### src/rtl/qdma_host_bridge_if.sv
// -----------------------------------------------------------------------------
// qdma_host_bridge_if
//   Groups the signals around the DMA host bridge: the initiator-side DMA
//   handshake, the host-memory wishbone master port and the NXM report.
//
//   Modports:
//     master : the bridge's view. It answers the DMA initiator and acts as
//              master on the host wishbone.
//     slave  : the environment's view (DMA initiator, host memory, CPU busy).
//
//   Signals:
//     cpu_busy_i            host CPU bus cycle in progress
//     dma_req_i / dma_gnt_o DMA bus request / grant
//     dma_adr_i[21:0]       transfer address from the initiator
//     dma_dat_i[15:0]       write data from the initiator
//     dma_dat_o[15:0]       read data returned to the initiator
//     dma_stb_i / dma_ack_o transfer strobe / acknowledge
//     dma_we_i              1 = write host memory, 0 = read
//     wbm_*                 host memory wishbone master signals
//     nxm_o / nxm_adr_o     non-existent-memory pulse and its address
// -----------------------------------------------------------------------------
`timescale 1ns/1ps

interface qdma_host_bridge_if;
    logic        cpu_busy_i;
    logic        dma_req_i;
    logic        dma_gnt_o;
    logic [21:0] dma_adr_i;
    logic [15:0] dma_dat_i;
    logic [15:0] dma_dat_o;
    logic        dma_stb_i;
    logic        dma_we_i;
    logic        dma_ack_o;
    logic [21:0] wbm_adr_o;
    logic [15:0] wbm_dat_o;
    logic [15:0] wbm_dat_i;
    logic        wbm_cyc_o;
    logic        wbm_stb_o;
    logic        wbm_we_o;
    logic [1:0]  wbm_sel_o;
    logic        wbm_ack_i;
    logic        nxm_o;
    logic [21:0] nxm_adr_o;

    modport master (
        input  cpu_busy_i, dma_req_i, dma_adr_i, dma_dat_i, dma_stb_i, dma_we_i,
               wbm_dat_i, wbm_ack_i,
        output dma_gnt_o, dma_dat_o, dma_ack_o,
               wbm_adr_o, wbm_dat_o, wbm_cyc_o, wbm_stb_o, wbm_we_o, wbm_sel_o,
               nxm_o, nxm_adr_o
    );

    modport slave (
        output cpu_busy_i, dma_req_i, dma_adr_i, dma_dat_i, dma_stb_i, dma_we_i,
               wbm_dat_i, wbm_ack_i,
        input  dma_gnt_o, dma_dat_o, dma_ack_o,
               wbm_adr_o, wbm_dat_o, wbm_cyc_o, wbm_stb_o, wbm_we_o, wbm_sel_o,
               nxm_o, nxm_adr_o
    );
endinterface

### src/rtl/qdma_host_bridge.sv
// -----------------------------------------------------------------------------
// qdma_host_bridge
//   Host-side responder for the peripheral DMA initiator. Grants the DMA bus
//   only while the host CPU bus is idle, runs each DMA word transfer as one
//   host wishbone cycle, returns ack/data to the initiator and flags
//   non-existent memory (NXM) when the host never acknowledges.
//
//   Ports:
//     lwb_clkp  clock, all logic on the rising edge
//     wb_rst_i  asynchronous, active-high reset
//     bus       qdma_host_bridge_if.master (DMA handshake, host wishbone, NXM)
//
//   Parameters:
//     TMO_CYCLES  host cycles without wbm_ack_i before NXM abort (>= 2)
//     MAX_BURST   transfers per grant before forced release (BURST_LIMIT_EN)
//     FAIR_GAP    cycles grant is held low after a forced release (BURST_LIMIT_EN)
//
//   Optional feature macro: BURST_LIMIT_EN
//     Defined   : grant is dropped after MAX_BURST transfers and not re-issued
//                 for FAIR_GAP cycles.
//     Undefined : grant is held as long as dma_req_i stays asserted.
// -----------------------------------------------------------------------------
`timescale 1ns/1ps

module qdma_host_bridge #(
    parameter int TMO_CYCLES = 64,
    parameter int MAX_BURST  = 8,
    parameter int FAIR_GAP   = 4
) (
    input  logic                 lwb_clkp,
    input  logic                 wb_rst_i,
    qdma_host_bridge_if.master   bus
);

    if (TMO_CYCLES < 2 || MAX_BURST < 1 || FAIR_GAP < 1) begin : g_bad_cfg
        $error("qdma_host_bridge: TMO_CYCLES >= 2, MAX_BURST >= 1, FAIR_GAP >= 1 required");
    end

    localparam int TW = $clog2(TMO_CYCLES);
    localparam logic [TW-1:0] TMO_LAST = TW'(TMO_CYCLES - 1);

    typedef enum logic [2:0] {
        S_IDLE,
        S_WAITBUS,
        S_GRANT,
        S_XFER,
        S_ACK
    } state_t;

    state_t        state, state_nxt;
    logic          xfer_start;   // GRANT accepts a strobe this cycle
    logic          xfer_ack;     // host acknowledged during XFER
    logic          tmo_hit;      // XFER times out this cycle (ack has priority)
    logic          ack_exit;     // initiator released its strobe during ACK
    logic          burst_hit;    // this ACK exit completes the allowed burst
    logic          gap_ok;       // fairness gap has elapsed

    logic [TW-1:0] tmo_cnt;
    logic [21:0]   adr_q;
    logic [15:0]   dat_q;
    logic          we_q;
    logic [15:0]   rdata_q;
    logic          nxm_q;
    logic [21:0]   nxm_adr_q;

    assign xfer_ack = (state == S_XFER) && bus.wbm_ack_i;
    assign tmo_hit  = (state == S_XFER) && !bus.wbm_ack_i && (tmo_cnt == TMO_LAST);
    assign ack_exit = (state == S_ACK) && !bus.dma_stb_i;

    // NOTE: every combinational output gets a default before the case so that
    // no path leaves it unassigned, which would otherwise infer a latch.
    always_comb begin
        state_nxt  = state;
        xfer_start = 1'b0;
        case (state)
            S_IDLE: begin
                if (bus.dma_req_i) state_nxt = S_WAITBUS;
            end
            S_WAITBUS: begin
                if (!bus.dma_req_i)                      state_nxt = S_IDLE;
                else if (!bus.cpu_busy_i && gap_ok)      state_nxt = S_GRANT;
            end
            S_GRANT: begin
                // A strobe wins even if the request drops in the same cycle.
                if (bus.dma_stb_i) begin
                    state_nxt  = S_XFER;
                    xfer_start = 1'b1;
                end else if (!bus.dma_req_i) begin
                    state_nxt  = S_IDLE;
                end
            end
            S_XFER: begin
                if (xfer_ack || tmo_hit) state_nxt = S_ACK;
            end
            S_ACK: begin
                if (ack_exit) begin
                    if (!bus.dma_req_i)  state_nxt = S_IDLE;
                    else if (burst_hit)  state_nxt = S_WAITBUS;
                    else                 state_nxt = S_GRANT;
                end
            end
            default: state_nxt = S_IDLE;
        endcase
    end

    // NOTE: registers use non-blocking assignments so every flop samples the
    // pre-edge values regardless of statement order. The reset is asynchronous
    // so the host cycle and the ack drop the moment wb_rst_i rises.
    always_ff @(posedge lwb_clkp or posedge wb_rst_i) begin
        if (wb_rst_i) begin
            state     <= S_IDLE;
            tmo_cnt   <= '0;
            adr_q     <= '0;
            dat_q     <= '0;
            we_q      <= 1'b0;
            rdata_q   <= '0;
            nxm_q     <= 1'b0;
            nxm_adr_q <= '0;
        end else begin
            state <= state_nxt;
            nxm_q <= tmo_hit;

            if (xfer_start) begin
                adr_q   <= bus.dma_adr_i;
                dat_q   <= bus.dma_dat_i;
                we_q    <= bus.dma_we_i;
                tmo_cnt <= '0;
            end else if (state == S_XFER) begin
                tmo_cnt <= tmo_cnt + TW'(1);
            end

            // Read data is held for the initiator until the next read or abort.
            if (xfer_ack && !we_q) begin
                rdata_q <= bus.wbm_dat_i;
            end else if (tmo_hit) begin
                rdata_q   <= '0;
                nxm_adr_q <= adr_q;
            end
        end
    end

`ifdef BURST_LIMIT_EN
    localparam int BW = $clog2(MAX_BURST + 1);
    localparam int GW = $clog2(FAIR_GAP + 1);

    logic [BW-1:0] burst_cnt;
    logic [GW-1:0] gap_cnt;
    logic          gnt_nxt;

    assign gnt_nxt   = (state_nxt == S_GRANT) || (state_nxt == S_XFER) || (state_nxt == S_ACK);
    assign burst_hit = (burst_cnt == BW'(MAX_BURST - 1));
    assign gap_ok    = (gap_cnt == '0);

    always_ff @(posedge lwb_clkp or posedge wb_rst_i) begin
        if (wb_rst_i) begin
            burst_cnt <= '0;
            gap_cnt   <= '0;
        end else begin
            if (!gnt_nxt)      burst_cnt <= '0;
            else if (ack_exit) burst_cnt <= burst_cnt + BW'(1);

            // Loaded with FAIR_GAP-1: the WAITBUS cycle that sees zero is itself
            // the last low-grant cycle, giving exactly FAIR_GAP cycles.
            if (ack_exit && bus.dma_req_i && burst_hit) gap_cnt <= GW'(FAIR_GAP - 1);
            else if (gap_cnt != '0)                     gap_cnt <= gap_cnt - GW'(1);
        end
    end
`else
    assign burst_hit = 1'b0;
    assign gap_ok    = 1'b1;
`endif

    assign bus.dma_gnt_o = (state == S_GRANT) || (state == S_XFER) || (state == S_ACK);
    assign bus.dma_ack_o = (state == S_ACK);
    assign bus.dma_dat_o = rdata_q;
    assign bus.wbm_cyc_o = (state == S_XFER);
    assign bus.wbm_stb_o = (state == S_XFER);
    assign bus.wbm_we_o  = (state == S_XFER) && we_q;
    assign bus.wbm_adr_o = adr_q;
    assign bus.wbm_dat_o = dat_q;
    assign bus.wbm_sel_o = 2'b11;    // word transfers only
    assign bus.nxm_o     = nxm_q;
    assign bus.nxm_adr_o = nxm_adr_q;

endmodule

### src/flat_wrapper.sv
// flat-port wrapper written by rule: the top's interface ports become plain ports
module qdma_host_bridge_flat 
#(
    parameter int TMO_CYCLES = 64,
    parameter int MAX_BURST  = 8,
    parameter int FAIR_GAP   = 4
)
  (lwb_clkp, wb_rst_i, bus_cpu_busy_i, bus_dma_req_i, bus_dma_adr_i, bus_dma_dat_i, bus_dma_stb_i, bus_dma_we_i, bus_wbm_dat_i, bus_wbm_ack_i, bus_dma_gnt_o, bus_dma_dat_o, bus_dma_ack_o, bus_wbm_adr_o, bus_wbm_dat_o, bus_wbm_cyc_o, bus_wbm_stb_o, bus_wbm_we_o, bus_wbm_sel_o, bus_nxm_o, bus_nxm_adr_o);
  qdma_host_bridge_if bus_i ();
  input  logic lwb_clkp;
  input  logic wb_rst_i;
  input wire logic [$bits(bus_i.cpu_busy_i)-1:0] bus_cpu_busy_i;
  input wire logic [$bits(bus_i.dma_req_i)-1:0] bus_dma_req_i;
  input wire logic [$bits(bus_i.dma_adr_i)-1:0] bus_dma_adr_i;
  input wire logic [$bits(bus_i.dma_dat_i)-1:0] bus_dma_dat_i;
  input wire logic [$bits(bus_i.dma_stb_i)-1:0] bus_dma_stb_i;
  input wire logic [$bits(bus_i.dma_we_i)-1:0] bus_dma_we_i;
  input wire logic [$bits(bus_i.wbm_dat_i)-1:0] bus_wbm_dat_i;
  input wire logic [$bits(bus_i.wbm_ack_i)-1:0] bus_wbm_ack_i;
  output wire logic [$bits(bus_i.dma_gnt_o)-1:0] bus_dma_gnt_o;
  output wire logic [$bits(bus_i.dma_dat_o)-1:0] bus_dma_dat_o;
  output wire logic [$bits(bus_i.dma_ack_o)-1:0] bus_dma_ack_o;
  output wire logic [$bits(bus_i.wbm_adr_o)-1:0] bus_wbm_adr_o;
  output wire logic [$bits(bus_i.wbm_dat_o)-1:0] bus_wbm_dat_o;
  output wire logic [$bits(bus_i.wbm_cyc_o)-1:0] bus_wbm_cyc_o;
  output wire logic [$bits(bus_i.wbm_stb_o)-1:0] bus_wbm_stb_o;
  output wire logic [$bits(bus_i.wbm_we_o)-1:0] bus_wbm_we_o;
  output wire logic [$bits(bus_i.wbm_sel_o)-1:0] bus_wbm_sel_o;
  output wire logic [$bits(bus_i.nxm_o)-1:0] bus_nxm_o;
  output wire logic [$bits(bus_i.nxm_adr_o)-1:0] bus_nxm_adr_o;
  assign bus_i.cpu_busy_i = bus_cpu_busy_i;
  assign bus_i.dma_req_i = bus_dma_req_i;
  assign bus_i.dma_adr_i = bus_dma_adr_i;
  assign bus_i.dma_dat_i = bus_dma_dat_i;
  assign bus_i.dma_stb_i = bus_dma_stb_i;
  assign bus_i.dma_we_i = bus_dma_we_i;
  assign bus_i.wbm_dat_i = bus_wbm_dat_i;
  assign bus_i.wbm_ack_i = bus_wbm_ack_i;
  assign bus_dma_gnt_o = bus_i.dma_gnt_o;
  assign bus_dma_dat_o = bus_i.dma_dat_o;
  assign bus_dma_ack_o = bus_i.dma_ack_o;
  assign bus_wbm_adr_o = bus_i.wbm_adr_o;
  assign bus_wbm_dat_o = bus_i.wbm_dat_o;
  assign bus_wbm_cyc_o = bus_i.wbm_cyc_o;
  assign bus_wbm_stb_o = bus_i.wbm_stb_o;
  assign bus_wbm_we_o = bus_i.wbm_we_o;
  assign bus_wbm_sel_o = bus_i.wbm_sel_o;
  assign bus_nxm_o = bus_i.nxm_o;
  assign bus_nxm_adr_o = bus_i.nxm_adr_o;
  qdma_host_bridge #(.TMO_CYCLES(TMO_CYCLES), .MAX_BURST(MAX_BURST), .FAIR_GAP(FAIR_GAP)) u_core (.lwb_clkp(lwb_clkp), .wb_rst_i(wb_rst_i), .bus(bus_i));
endmodule
### config.mk
export PLATFORM = ihp-sg13g2
export DESIGN_NAME = qdma_host_bridge_flat
export DESIGN_NICKNAME = d
export VERILOG_FILES = /design/src/rtl/qdma_host_bridge_if.sv /design/src/rtl/qdma_host_bridge.sv /design/src/flat_wrapper.sv
export SDC_FILE = /design/constraint.sdc
export NUM_CORES = 1
export LEC_CHECK = 0
export BUFFER_PORTS_ARGS = -buffer_cell sg13g2_buf_2
export CORE_MARGIN = 22
export CORE_UTILIZATION = 55
export CTS_BUF_LIST = sg13g2_buf_4 sg13g2_buf_8
export DETAILED_ROUTE_END_ITERATION = 10
export PLACE_DENSITY_LB_ADDON = 0.05
export SETUP_SLACK_MARGIN = 0.3
export SYNTH_ARGS = -nofsm -noshare
export SYNTH_HDL_FRONTEND = slang
export SYNTH_SLANG_ARGS = --single-unit
export TNS_END_PERCENT = 5
### constraint.sdc
create_clock -name lwb_clkp -period 2.8 [get_ports lwb_clkp]
set_input_delay 0.28 -clock lwb_clkp [delete_from_list [all_inputs] [get_ports lwb_clkp]]
set_output_delay 0.28 -clock lwb_clkp [all_outputs]
set_load 0.02 [all_outputs]
==> flow_metrics.py, run 1 <==
metrics = {
    "run_status": {
        "status": "finished with violations",
        "violations": "fanout limit",
    },
    "sta": {
        "rsz0062_at_grt": "false",
        "tns_ns": 0,
        "relSlewSlack_pct": 84.4,
        "clock-skew-final_ns": 0.00240,
        "fanout_violations": 1,
        "setup_viol": 0,
        "fmax_mhz": 605,
        "period_share_pct": 59.1,
        "layout_setup_ws_ns": 1.15,
        "maxSlewViolCount": 0,
        "hold_violations": 0,
        "period_minus_slack_ns": 1.65,
        "worstMarginPinSlew_ns": 0.392,
    },
    "critical_path": {
        "endpoint": "u_core.bus.wbm_adr_o[6]",
        "cp-start-kind": "register",
        "critPathRequiredTime_ns": 3.02,
        "timing.rr.start": "u_core.state[1]",
        "path_cells": "buf_1, nand3b_1, nor2_1, buf_4, buf_1, mux2_1",
        "crit_type": "reg2reg",
        "crit_slowest_cell": "nor2_1",
        "slowest_delay_ns": 0.36,
        "r2r-end": "u_core.bus.wbm_adr_o[6]",
        "rrSetupSlack_ns": 1.15,
        "path_max_fanout": 8,
        "worstSetupStartpoint": "u_core.state[1]",
        "crit_top_cell": "buf_1",
        "r2r_cells": 6,
        "worstPathArrival_ns": 1.87,
        "endpoint_kind": "register",
    },
    "logic_synthesis": {
        "syn_area_mm2": 0.00657,
        "synth_cell_types": 26,
        "yosys_register_bits": 87,
        "syn_inst": 278,
        "synth_ff_type": "dfrbpq_1",
        "syn_avg_cell_area_um2": 23.6,
        "ys.warnings.count": 1,
        "ys_seq_area_share_pct": 64.9,
    },
    "finish": {
        "drive_above_1_share_pct": 35.1,
        "stdcell_area_mm2": 0.00831,
        "n_fill_cell": 522,
        "diodes": 0,
        "layout_common_cells": "buf_2 (142), dfrbpq_1 (87), mux2_1 (62)",
        "multi_input_area_mm2": 0.00204,
        "final_cells": 459,
        "nNetsFinal": 513,
        "final_common_cell": "buf_2",
        "syn_to_final_growth_pct": 26.5,
        "final_core_util_pct": 72.0,
        "seqCellArea_mm2": 0.00426,
    },
    "placed_design": {
        "dpl.hpwl_um": 10600,
        "gp_congestion": 0.571,
        "port_buffers": 142,
        "place_area_mm2": 0.00787,
        "place_inst": 433,
        "dpl_worst_slack_ns": 1.13,
    },
    "clock_network": {
        "clock_latency_ns": 0.33,
        "htreeDepth": 4,
        "cts_tree": "built",
        "cts_buffer_depth": 2,
        "cts_buffers": 17,
        "post-cts-setup-buffer-count": 0,
        "path_clk_slew_ns": 0.03,
        "postCtsHoldBufs": 0,
        "cts.sinks": 87,
        "cts_resized": 0,
        "clockRootBuffer": "buf_4",
    },
    "floorplanning": {
        "tap_cells": 0,
        "dieWidth_um": 153,
        "start_util_pct": 56.9,
        "die-height_um": 153,
        "fp-row-count": 28,
        "ios": 145,
        "dieArea_mm2": 0.0235,
        "core_area_mm2": 0.0115,
    },
    "route": {
        "wire_per_inst_um": 28.2,
        "drtIter0Drc": 75,
        "wl_metal2_um": 6750,
        "drtAntennaViolNets": 0,
        "wl_metal4_um": 71,
        "num_vias": 2495,
        "drcViolationCount": 0,
        "via_per_inst": 5.44,
        "wirelength_um": 12900,
        "first_pass_iters": 4,
        "metal3_length_um": 6110,
    },
    "min_path": {
        "min_from": "bus_wbm_dat_i[3]",
        "hp-class": "in2reg",
    },
    "grt": {
        "grt_pass1_vias": 2751,
        "antenna_found_initial": 0,
        "grt_pass1_wl_um": 19500,
        "grt.total_usage_pct": 7.64,
        "grt_overflow_total": 0,
        "grt_max_degree": 17,
    },
    "power": {
        "leakage_nw": 260,
        "power.density_mw_per_mm2": 506,
        "ir_drop_mv": 4.03,
    },
    "flow_run": {
        "drv_cap": 0,
    },
}
[cell type report]
| cell class | count | area share, % |
|---|---|---|
| Sequential cell | 87 | 51.3 |
| Multi-Input combinational cell | 165 | 24.5 |
| Timing Repair Buffer | 173 | 18.3 |
| Clock buffer | 17 | 4.72 |
| Clock inverter | 9 | 0.590 |
| Inverter | 6 | 0.393 |
| Tie cell | 2 | 0.175 |
[sequential cells by signal, summed over array words and instances (netlist names)]
register / flops
u_core.we_q: 1
u_core.state: 3
u_core.bus.wbm_dat_o: 16
u_core.bus.nxm_o: 1
u_core.bus.dma_dat_o: 16
u_core.tmo_cnt: 6
u_core.bus.wbm_adr_o: 22
u_core.bus.nxm_adr_o: 22
[cell usage after synthesis, types with 2 or more instances]
library cell	number	area (um2)
buf_2	7	63.5
a21o_1	2	25.4
nand3b_1	4	50.8
inv_1	6	32.7
nor3_1	5	45.4
buf_4	3	43.5
nand3_1	5	45.4
nor2_1	8	58.1
nand2_1	36	261
dfrbpq_1	87	4260
nand2b_1	2	18.1
or2_1	5	45.4
nor2b_1	2	18.1
buf_1	7	50.8
xnor2_1	3	43.5
a21oi_1	2	18.1
o21ai_1	22	200
mux2_1	62	1120
and2_1	3	27.2
[critical path, delay by kind of cell (launching register included)]
family                 cells  cell delay [ns]
buffers and inverters      3             0.58
DFF                        1             0.18
muxes                      1             0.21
and+or+nand+nor            2             0.55
[through the flow]
stage / hold slack, ns / power, mW
global placement: 0.280 / 3.47
floorplan: 0.299 / 3.05
global route: 0.0898 / 4.39
CTS: 0.0945 / 4.25
finish: 0.105 / 4.21
detailed placement: 0.285 / 3.50
[how the worst min path moves through the flow]
stage                               end  slack [ns]  cells past startpoint
6_report        u_core.bus.dma_dat_o[3]        0.10                      3
5_1_grt         u_core.bus.dma_dat_o[0]        0.09                      3
4_1_cts         u_core.bus.dma_dat_o[2]        0.09                      3
3_5_place_dp    u_core.bus.dma_dat_o[1]        0.29                      2
3_3_place_gp   u_core.bus.dma_dat_o[11]        0.28                      2
2_1_floorplan         u_core.tmo_cnt[4]        0.30                      2
[where the power goes]
group	internal, mW	switching, mW	total (mW)
Combinational	0.470	0.536	1.01
Sequential	2.29	0.164	2.45
Clock	0.440	0.305	0.745
[cells by family (layout without fill, tap and decap cells)]
kind of cell,count (synthesis),in the layout,synth area share (%)
flip-flops,87,87,64.9
AND/OR/NAND/NOR,72,72,9.15
multiplexers,62,62,17.1
AO/OA/AOI/OAI,28,28,4.09
buffers and inverters,25,205,3.95
XOR/XNOR,3,3,0.663
other,1,2,0.111
[layer usage]
layer	track usage, %	part of all wire, %	up-vias
Metal2	18.6	52	1115
Metal4	0	0.55	0
Metal3	12.7	47	14
Metal1	-	-	1366
Metal5	0	0	-
(Power assumes the default switching activity.)
==> inputs of run 2 (changes only) <==
--- a/config.mk
+++ b/config.mk
@@ -7,7 +7,7 @@
 export LEC_CHECK = 0
 export BUFFER_PORTS_ARGS = -buffer_cell sg13g2_buf_2
 export CORE_MARGIN = 22
-export CORE_UTILIZATION = 55
+export CORE_UTILIZATION = 46
 export CTS_BUF_LIST = sg13g2_buf_4 sg13g2_buf_8
 export DETAILED_ROUTE_END_ITERATION = 10
 export PLACE_DENSITY_LB_ADDON = 0.05
==> constraint.sdc (replaced) <==
create_clock -name lwb_clkp -period 1.4 [get_ports lwb_clkp]
set_input_delay 0.14 -clock lwb_clkp [delete_from_list [all_inputs] [get_ports lwb_clkp]]
set_output_delay 0.14 -clock lwb_clkp [all_outputs]
set_load 0.02 [all_outputs]
==> flow_metrics.py, run 2 (synthesized netlist as in run 1, its figures left out) <==
metrics = {
    "clock_network": {
        "cts.sinks": 87,
        "clock_latency_ns": 0.33,
        "clockRootBuffer": "buf_4",
        "cts_buffer_depth": 2,
        "cts_tree": "built",
        "cts_buffers": 17,
        "path_clk_slew_ns": 0.04,
        "htreeDepth": 4,
    },
    "route": {
        "drtIter0Drc": 131,
        "first_pass_iters": 4,
        "wire_per_inst_um": 26.6,
        "drcViolationCount": 0,
        "via_per_inst": 5.22,
        "drtAntennaViolNets": 0,
        "num_vias": 2794,
        "wirelength_um": 14200,
    },
    "flow_run": {
        "drv_cap": 0,
    },
    "grt": {
        "grt_overflow_total": 0,
        "antenna_found_initial": 0,
        "metal3_usage_pct": 11.3,
        "grt_max_degree": 17,
        "metal2_usage_pct": 19.0,
        "grt_pass1_vias": 3054,
        "grt_pass1_wl_um": 21300,
        "grt.total_usage_pct": 7.35,
        "grt-busiest-layer": "Metal2",
        "use_metal4_pct": 0,
    },
    "sta": {
        "clock-skew-final_ns": 0.00309,
        "fanout_violations": 1,
        "fmax_mhz": 894,
        "holdWs_ns": 0.0335,
        "period_share_pct": 79.9,
        "hold_violations": 0,
        "relSlewSlack_pct": 90.6,
        "worstMarginPinSlew_ns": 0.236,
        "rsz0062_at_grt": "true",
        "period_minus_slack_ns": 1.12,
        "maxSlewViolCount": 0,
        "tns_ns": 0,
        "setup_viol": 0,
        "layout_setup_ws_ns": 0.282,
    },
    "finish": {
        "syn_to_final_growth_pct": 44.6,
        "final_common_cell": "buf_2",
        "stdcell_area_mm2": 0.00949,
        "final_core_util_pct": 68.1,
        "diodes": 0,
        "drive_above_1_share_pct": 33.8,
        "nNetsFinal": 589,
        "layout_common_cells": "buf_2 (149), dfrbpq_1 (86), mux2_1 (62)",
    },
    "placed_design": {
        "dpl_worst_slack_ns": 0.186,
        "place_area_mm2": 0.00799,
        "gp_congestion": 0.540,
        "dpl.hpwl_um": 10600,
        "port_buffers": 142,
    },
    "floorplanning": {
        "dieWidth_um": 163,
        "start_util_pct": 47.1,
        "dieArea_mm2": 0.0267,
        "ios": 145,
        "core_area_mm2": 0.0139,
        "tap_cells": 0,
        "die-height_um": 163,
        "fp-row-count": 31,
    },
    "critical_path": {
        "rrSetupSlack_ns": 0.30,
        "endpoint_kind": "primary output",
        "worstPathArrival_ns": 0.98,
        "path_max_fanout": 6,
        "critPathRequiredTime_ns": 1.26,
        "cp-start-kind": "register",
        "crit_type": "reg2out",
    },
    "power": {
        "power.density_mw_per_mm2": 905,
        "swShare_pct": 23.9,
        "p_int_mw": 6.54,
        "switchingPower_mw": 2.06,
        "pwr-share-seq_pct": 57.2,
        "ir_drop_mv": 14.4,
        "leakage_nw": 364,
        "clockPowerShare_pct": 17.5,
        "power_frac_comb_pct": 25.2,
    },
    "run_status": {
        "violations": "fanout limit",
        "status": "finished with violations",
    },
    "min_path": {
        "hp-class": "in2reg",
    },
}
## run 2: cell count changes in the layout (fill, tap and decap cells not counted)
cell / delta
nor2_2: +2
buf_1: +4
inv_1: -2
buf_2: +7
buf_8: +3
dfrbpq_2: +1
inv_4: +2
nor2_1: -2
dlygate4sd3_1: +57
dfrbpq_1: -1
buf_4: +5
## run 2: worst max-delay path: stages (launching register included)
cell and delay (ns):
dfrbpq_2 0.21, nand3b_1 0.11, buf_2 0.12, inv_4 0.03, and2_1 0.10, buf_8 0.08
## run 2: stage by stage
step,power (mW),instances
finish,8.59,535
global route,8.96,535
detailed placement,6.99,445
CTS,8.64,531
floorplan,6.10,279
global placement,6.97,445
## run 2: what timing repair did
action,CTS,global route
gates resized for setup,13,4
setup endpoints to repair,72,72
setup buffers,4,3
hold endpoints to repair,56,1
hold buffers,56,1
pin swaps,2,3
## run 2: layout make-up
class                           instances  area, um2
Clock buffer                           17        392
Inverter                                6       43.5
Fill cell                             621       4450
Tie cell                                2       14.5
Clock inverter                          9       49.0
Multi-Input combinational cell        165       2040
Sequential cell                        87       4260
Timing Repair Buffer                  249       2690
## run 2: final timing paths
| kind | start | end | depth (start not counted) |
|---|---|---|---|
| min reg2reg | u_core.bus.dma_dat_o[15] | u_core.bus.dma_dat_o[15] | 2 |
| min in group asynchronous | wb_rst_i | u_core.bus.nxm_adr_o[2] | 3 |
| max reg2reg | u_core.state[0] | u_core.bus.nxm_adr_o[11] | 6 |
| max in group asynchronous | wb_rst_i | u_core.bus.wbm_adr_o[20] | 5 |
| max | u_core.state[0] | bus_wbm_we_o | 5 |
| min | bus_dma_stb_i | u_core.state[2] | 3 |
## run 2: layer usage
layer	part of all wire (%)	wire, um	vias to the layer above
Metal3	44	6310	28
Metal1	-	-	1525
Metal2	54	7720	1241
Metal4	1.4	199	0
Metal5	0	0	-
## run 2: power groups by stage
stage / sequential [mW] / combinational (mW) / clock [mW]
final: 4.92 / 2.17 / 1.51
after global routing: 4.99 / 2.35 / 1.62
after CTS: 4.92 / 2.17 / 1.54
after detailed placement: 4.96 / 2.03 / 0
after global placement: 4.94 / 2.03 / 0
after floorplan: 5.33 / 0.774 / 0
==> inputs of run 3 (changes only) <==
--- a/config.mk
+++ b/config.mk
@@ -5,9 +5,10 @@
 export SDC_FILE = /design/constraint.sdc
 export NUM_CORES = 1
 export LEC_CHECK = 0
+export ABC_AREA = 1
 export BUFFER_PORTS_ARGS = -buffer_cell sg13g2_buf_2
 export CORE_MARGIN = 22
-export CORE_UTILIZATION = 46
+export CORE_UTILIZATION = 51
 export CTS_BUF_LIST = sg13g2_buf_4 sg13g2_buf_8
 export DETAILED_ROUTE_END_ITERATION = 10
 export PLACE_DENSITY_LB_ADDON = 0.05
==> constraint.sdc (replaced) <==
create_clock -name lwb_clkp -period 1.05 [get_ports lwb_clkp]
set_input_delay 0.105 -clock lwb_clkp [delete_from_list [all_inputs] [get_ports lwb_clkp]]
set_output_delay 0.105 -clock lwb_clkp [all_outputs]
set_load 0.02 [all_outputs]
==> flow_metrics.py, run 3 <==
metrics = {
    "floorplanning": {
        "tap_cells": 0,
        "dieArea_mm2": 0.0244,
        "core_area_mm2": 0.0123,
        "start_util_pct": 52.3,
        "dieWidth_um": 156,
        "die-height_um": 156,
        "fp-row-count": 29,
        "ios": 145,
    },
    "placed_design": {
        "dpl_worst_slack_ns": 0.00970,
        "port_buffers": 142,
        "gp_congestion": 0.562,
        "dpl.hpwl_um": 11000,
        "place_inst": 453,
    },
    "route": {
        "via_per_inst": 5.40,
        "first_pass_iters": 4,
        "drtIter0Drc": 146,
        "drcViolationCount": 0,
        "metal3_length_um": 6390,
        "wl_metal2_um": 9380,
        "num_vias": 2941,
        "drtAntennaViolNets": 0,
        "wirelength_um": 16000,
        "wire_per_inst_um": 29.3,
        "wl_metal4_um": 205,
    },
    "logic_synthesis": {
        "syn_area_mm2": 0.00642,
        "synthTopCellsByCount": "dfrbpq_1 (87), mux2_1 (61), nand2_1 (39)",
        "syn_avg_cell_area_um2": 22.8,
        "synth_cell_types": 21,
        "synth.most_common_cell": "dfrbpq_1",
        "synth_top_cell_by_area": "dfrbpq_1",
        "synth_ff_type": "dfrbpq_1",
        "ys.warnings.count": 1,
        "yosys_register_bits": 87,
        "synth.area.top_cells": "dfrbpq_1 (66%), mux2_1 (17%), nand2_1 (4.4%)",
        "syn_inst": 282,
        "ys_seq_area_share_pct": 66.4,
        "synth_top_area_share_pct": 66.4,
    },
    "sta": {
        "fanout_violations": 1,
        "period_share_pct": 104,
        "hold_violations": 1,
        "setup_viol": 10,
        "rsz0062_at_grt": "true",
        "relSlewSlack_pct": 90.9,
        "worstMarginPinSlew_ns": 0.229,
        "layout_setup_ws_ns": -0.0463,
        "clock-skew-final_ns": 0.00255,
        "holdWs_ns": -0.00739,
        "fmax_mhz": 912,
        "maxSlewViolCount": 0,
        "period_minus_slack_ns": 1.10,
    },
    "clock_network": {
        "cts_buffer_depth": 2,
        "htreeDepth": 4,
        "path_clk_slew_ns": 0.03,
        "clockRootBuffer": "buf_4",
        "cts.sinks": 87,
        "postCtsHoldBufs": 55,
        "cts_tree": "built",
        "clock_latency_ns": 0.33,
        "cts_buffers": 17,
    },
    "critical_path": {
        "slowest_delay_ns": 0.19,
        "path_max_fanout": 3,
        "worstPathArrival_ns": 0.99,
        "crit_slowest_cell": "dfrbpq_2",
        "path_cells": "inv_2, nor2_2, buf_2, nand2_2, buf_8, nor2b_2, buf_2",
        "critPathRequiredTime_ns": 0.94,
        "endpoint_kind": "primary output",
        "crit_type": "reg2out",
        "cp-start-kind": "register",
        "crit_top_cell": "buf_2",
    },
    "finish": {
        "layout_common_cells": "buf_2 (127), dfrbpq_1 (67), mux2_1 (61)",
        "diodes": 0,
        "syn_to_final_growth_pct": 56.9,
        "nNetsFinal": 599,
        "n_fill_cell": 398,
        "drive_above_1_share_pct": 41.7,
        "final_cells": 545,
        "final_common_cell": "buf_2",
    },
    "power": {
        "ir_drop_mv": 15.0,
        "total_power_mw": 12.1,
        "power.density_mw_per_mm2": 1200,
        "leakage_nw": 256,
    },
    "grt": {
        "antenna_found_initial": 0,
        "grt.total_usage_pct": 8.57,
        "grt_overflow_total": 0,
        "grt_pass1_vias": 3101,
        "grt_pass1_wl_um": 22700,
        "grt_max_degree": 17,
    },
    "run_status": {
        "status": "finished with violations",
        "violations": "hold timing, fanout limit, setup timing",
    },
    "min_path": {
        "hp-class": "in2reg",
    },
    "flow_run": {
        "drv_cap": 0,
    },
}
run 3: layout make-up:
cell class / count / area (um2) / area share (%)
clock buffer: 17 / 392 / 3.89
clock inverter: 9 / 49.0 / 0.486
inverter: 29 / 171 / 1.69
multi-input combinational: 153 / 1910 / 19.0
sequential: 87 / 4300 / 42.7
tie: 2 / 14.5 / 0.144
timing repair buffer: 248 / 3240 / 32.1
run 3: cells by family after synthesis:
| group | after synthesis | share of synthesized area, % |
|---|---|---|
| buffers and inverters | 41 | 4.24 |
| flip-flops | 87 | 66.4 |
| AO/OA/AOI/OAI | 24 | 3.45 |
| other | 1 | 0.113 |
| multiplexers | 61 | 17.2 |
| AND/OR/NAND/NOR | 68 | 8.54 |
run 3: what timing repair did:
item,4_1_cts,5_1_grt
hold endpoints to repair,56,1
pin swaps,2,1
setup buffers,5,6
setup endpoints to repair,131,168
resized for setup,14,60
run 3: per-layer routing:
metal / vias up / global-route usage, % / part of all wire [%]
Metal1: 1518 / - / -
Metal2: 1380 / 23.1 / 59
Metal3: 43 / 12.5 / 40
Metal4: 0 / 0 / 1.3
Metal5: - / 0 / 0
run 3: worst paths after layout:
| kind | slack, ns | end | cells after the start | start |
|---|---|---|---|---|
| min | -0.007 | u_core.state[2] | 3 | bus_dma_stb_i |
| min reg2reg | 0.29 | u_core.tmo_cnt[5] | 2 | u_core.tmo_cnt[5] |
| max | -0.05 | bus_wbm_we_o | 7 | u_core.state[0] |
| min in group asynchronous | 0.01 | u_core.we_q | 2 | wb_rst_i |
| max reg2reg | -0.01 | u_core.bus.dma_dat_o[15] | 10 | u_core.state[0] |
| max in group asynchronous | 0.63 | u_core.bus.wbm_adr_o[10] | 4 | wb_rst_i |
run 3: power by group:
group,switching (mW),internal [mW]
clock network,0.831,1.17
logic,1.60,1.83
registers,0.533,6.09
run 3: stage by stage:
stage	hold slack (ns)	cell area (um2)	setup TNS [ns]	util (%)
floorplan	0.204	6430	0	-
global placement	0.269	8040	0	65.6
finish	-0.00739	10100	-0.131	82.1
detailed placement	0.276	8040	0	65.6
global route	-0.00784	10100	-3.42	82.1
CTS	-0.0266	9490	-0.656	77.4
run 3: worst max-delay path: cells and delay by family (launching register included):
| kind | cells | cell delay, ns |
|---|---|---|
| buf+inv | 4 | 0.31 |
| flops | 1 | 0.19 |
| simple gates | 3 | 0.16 |
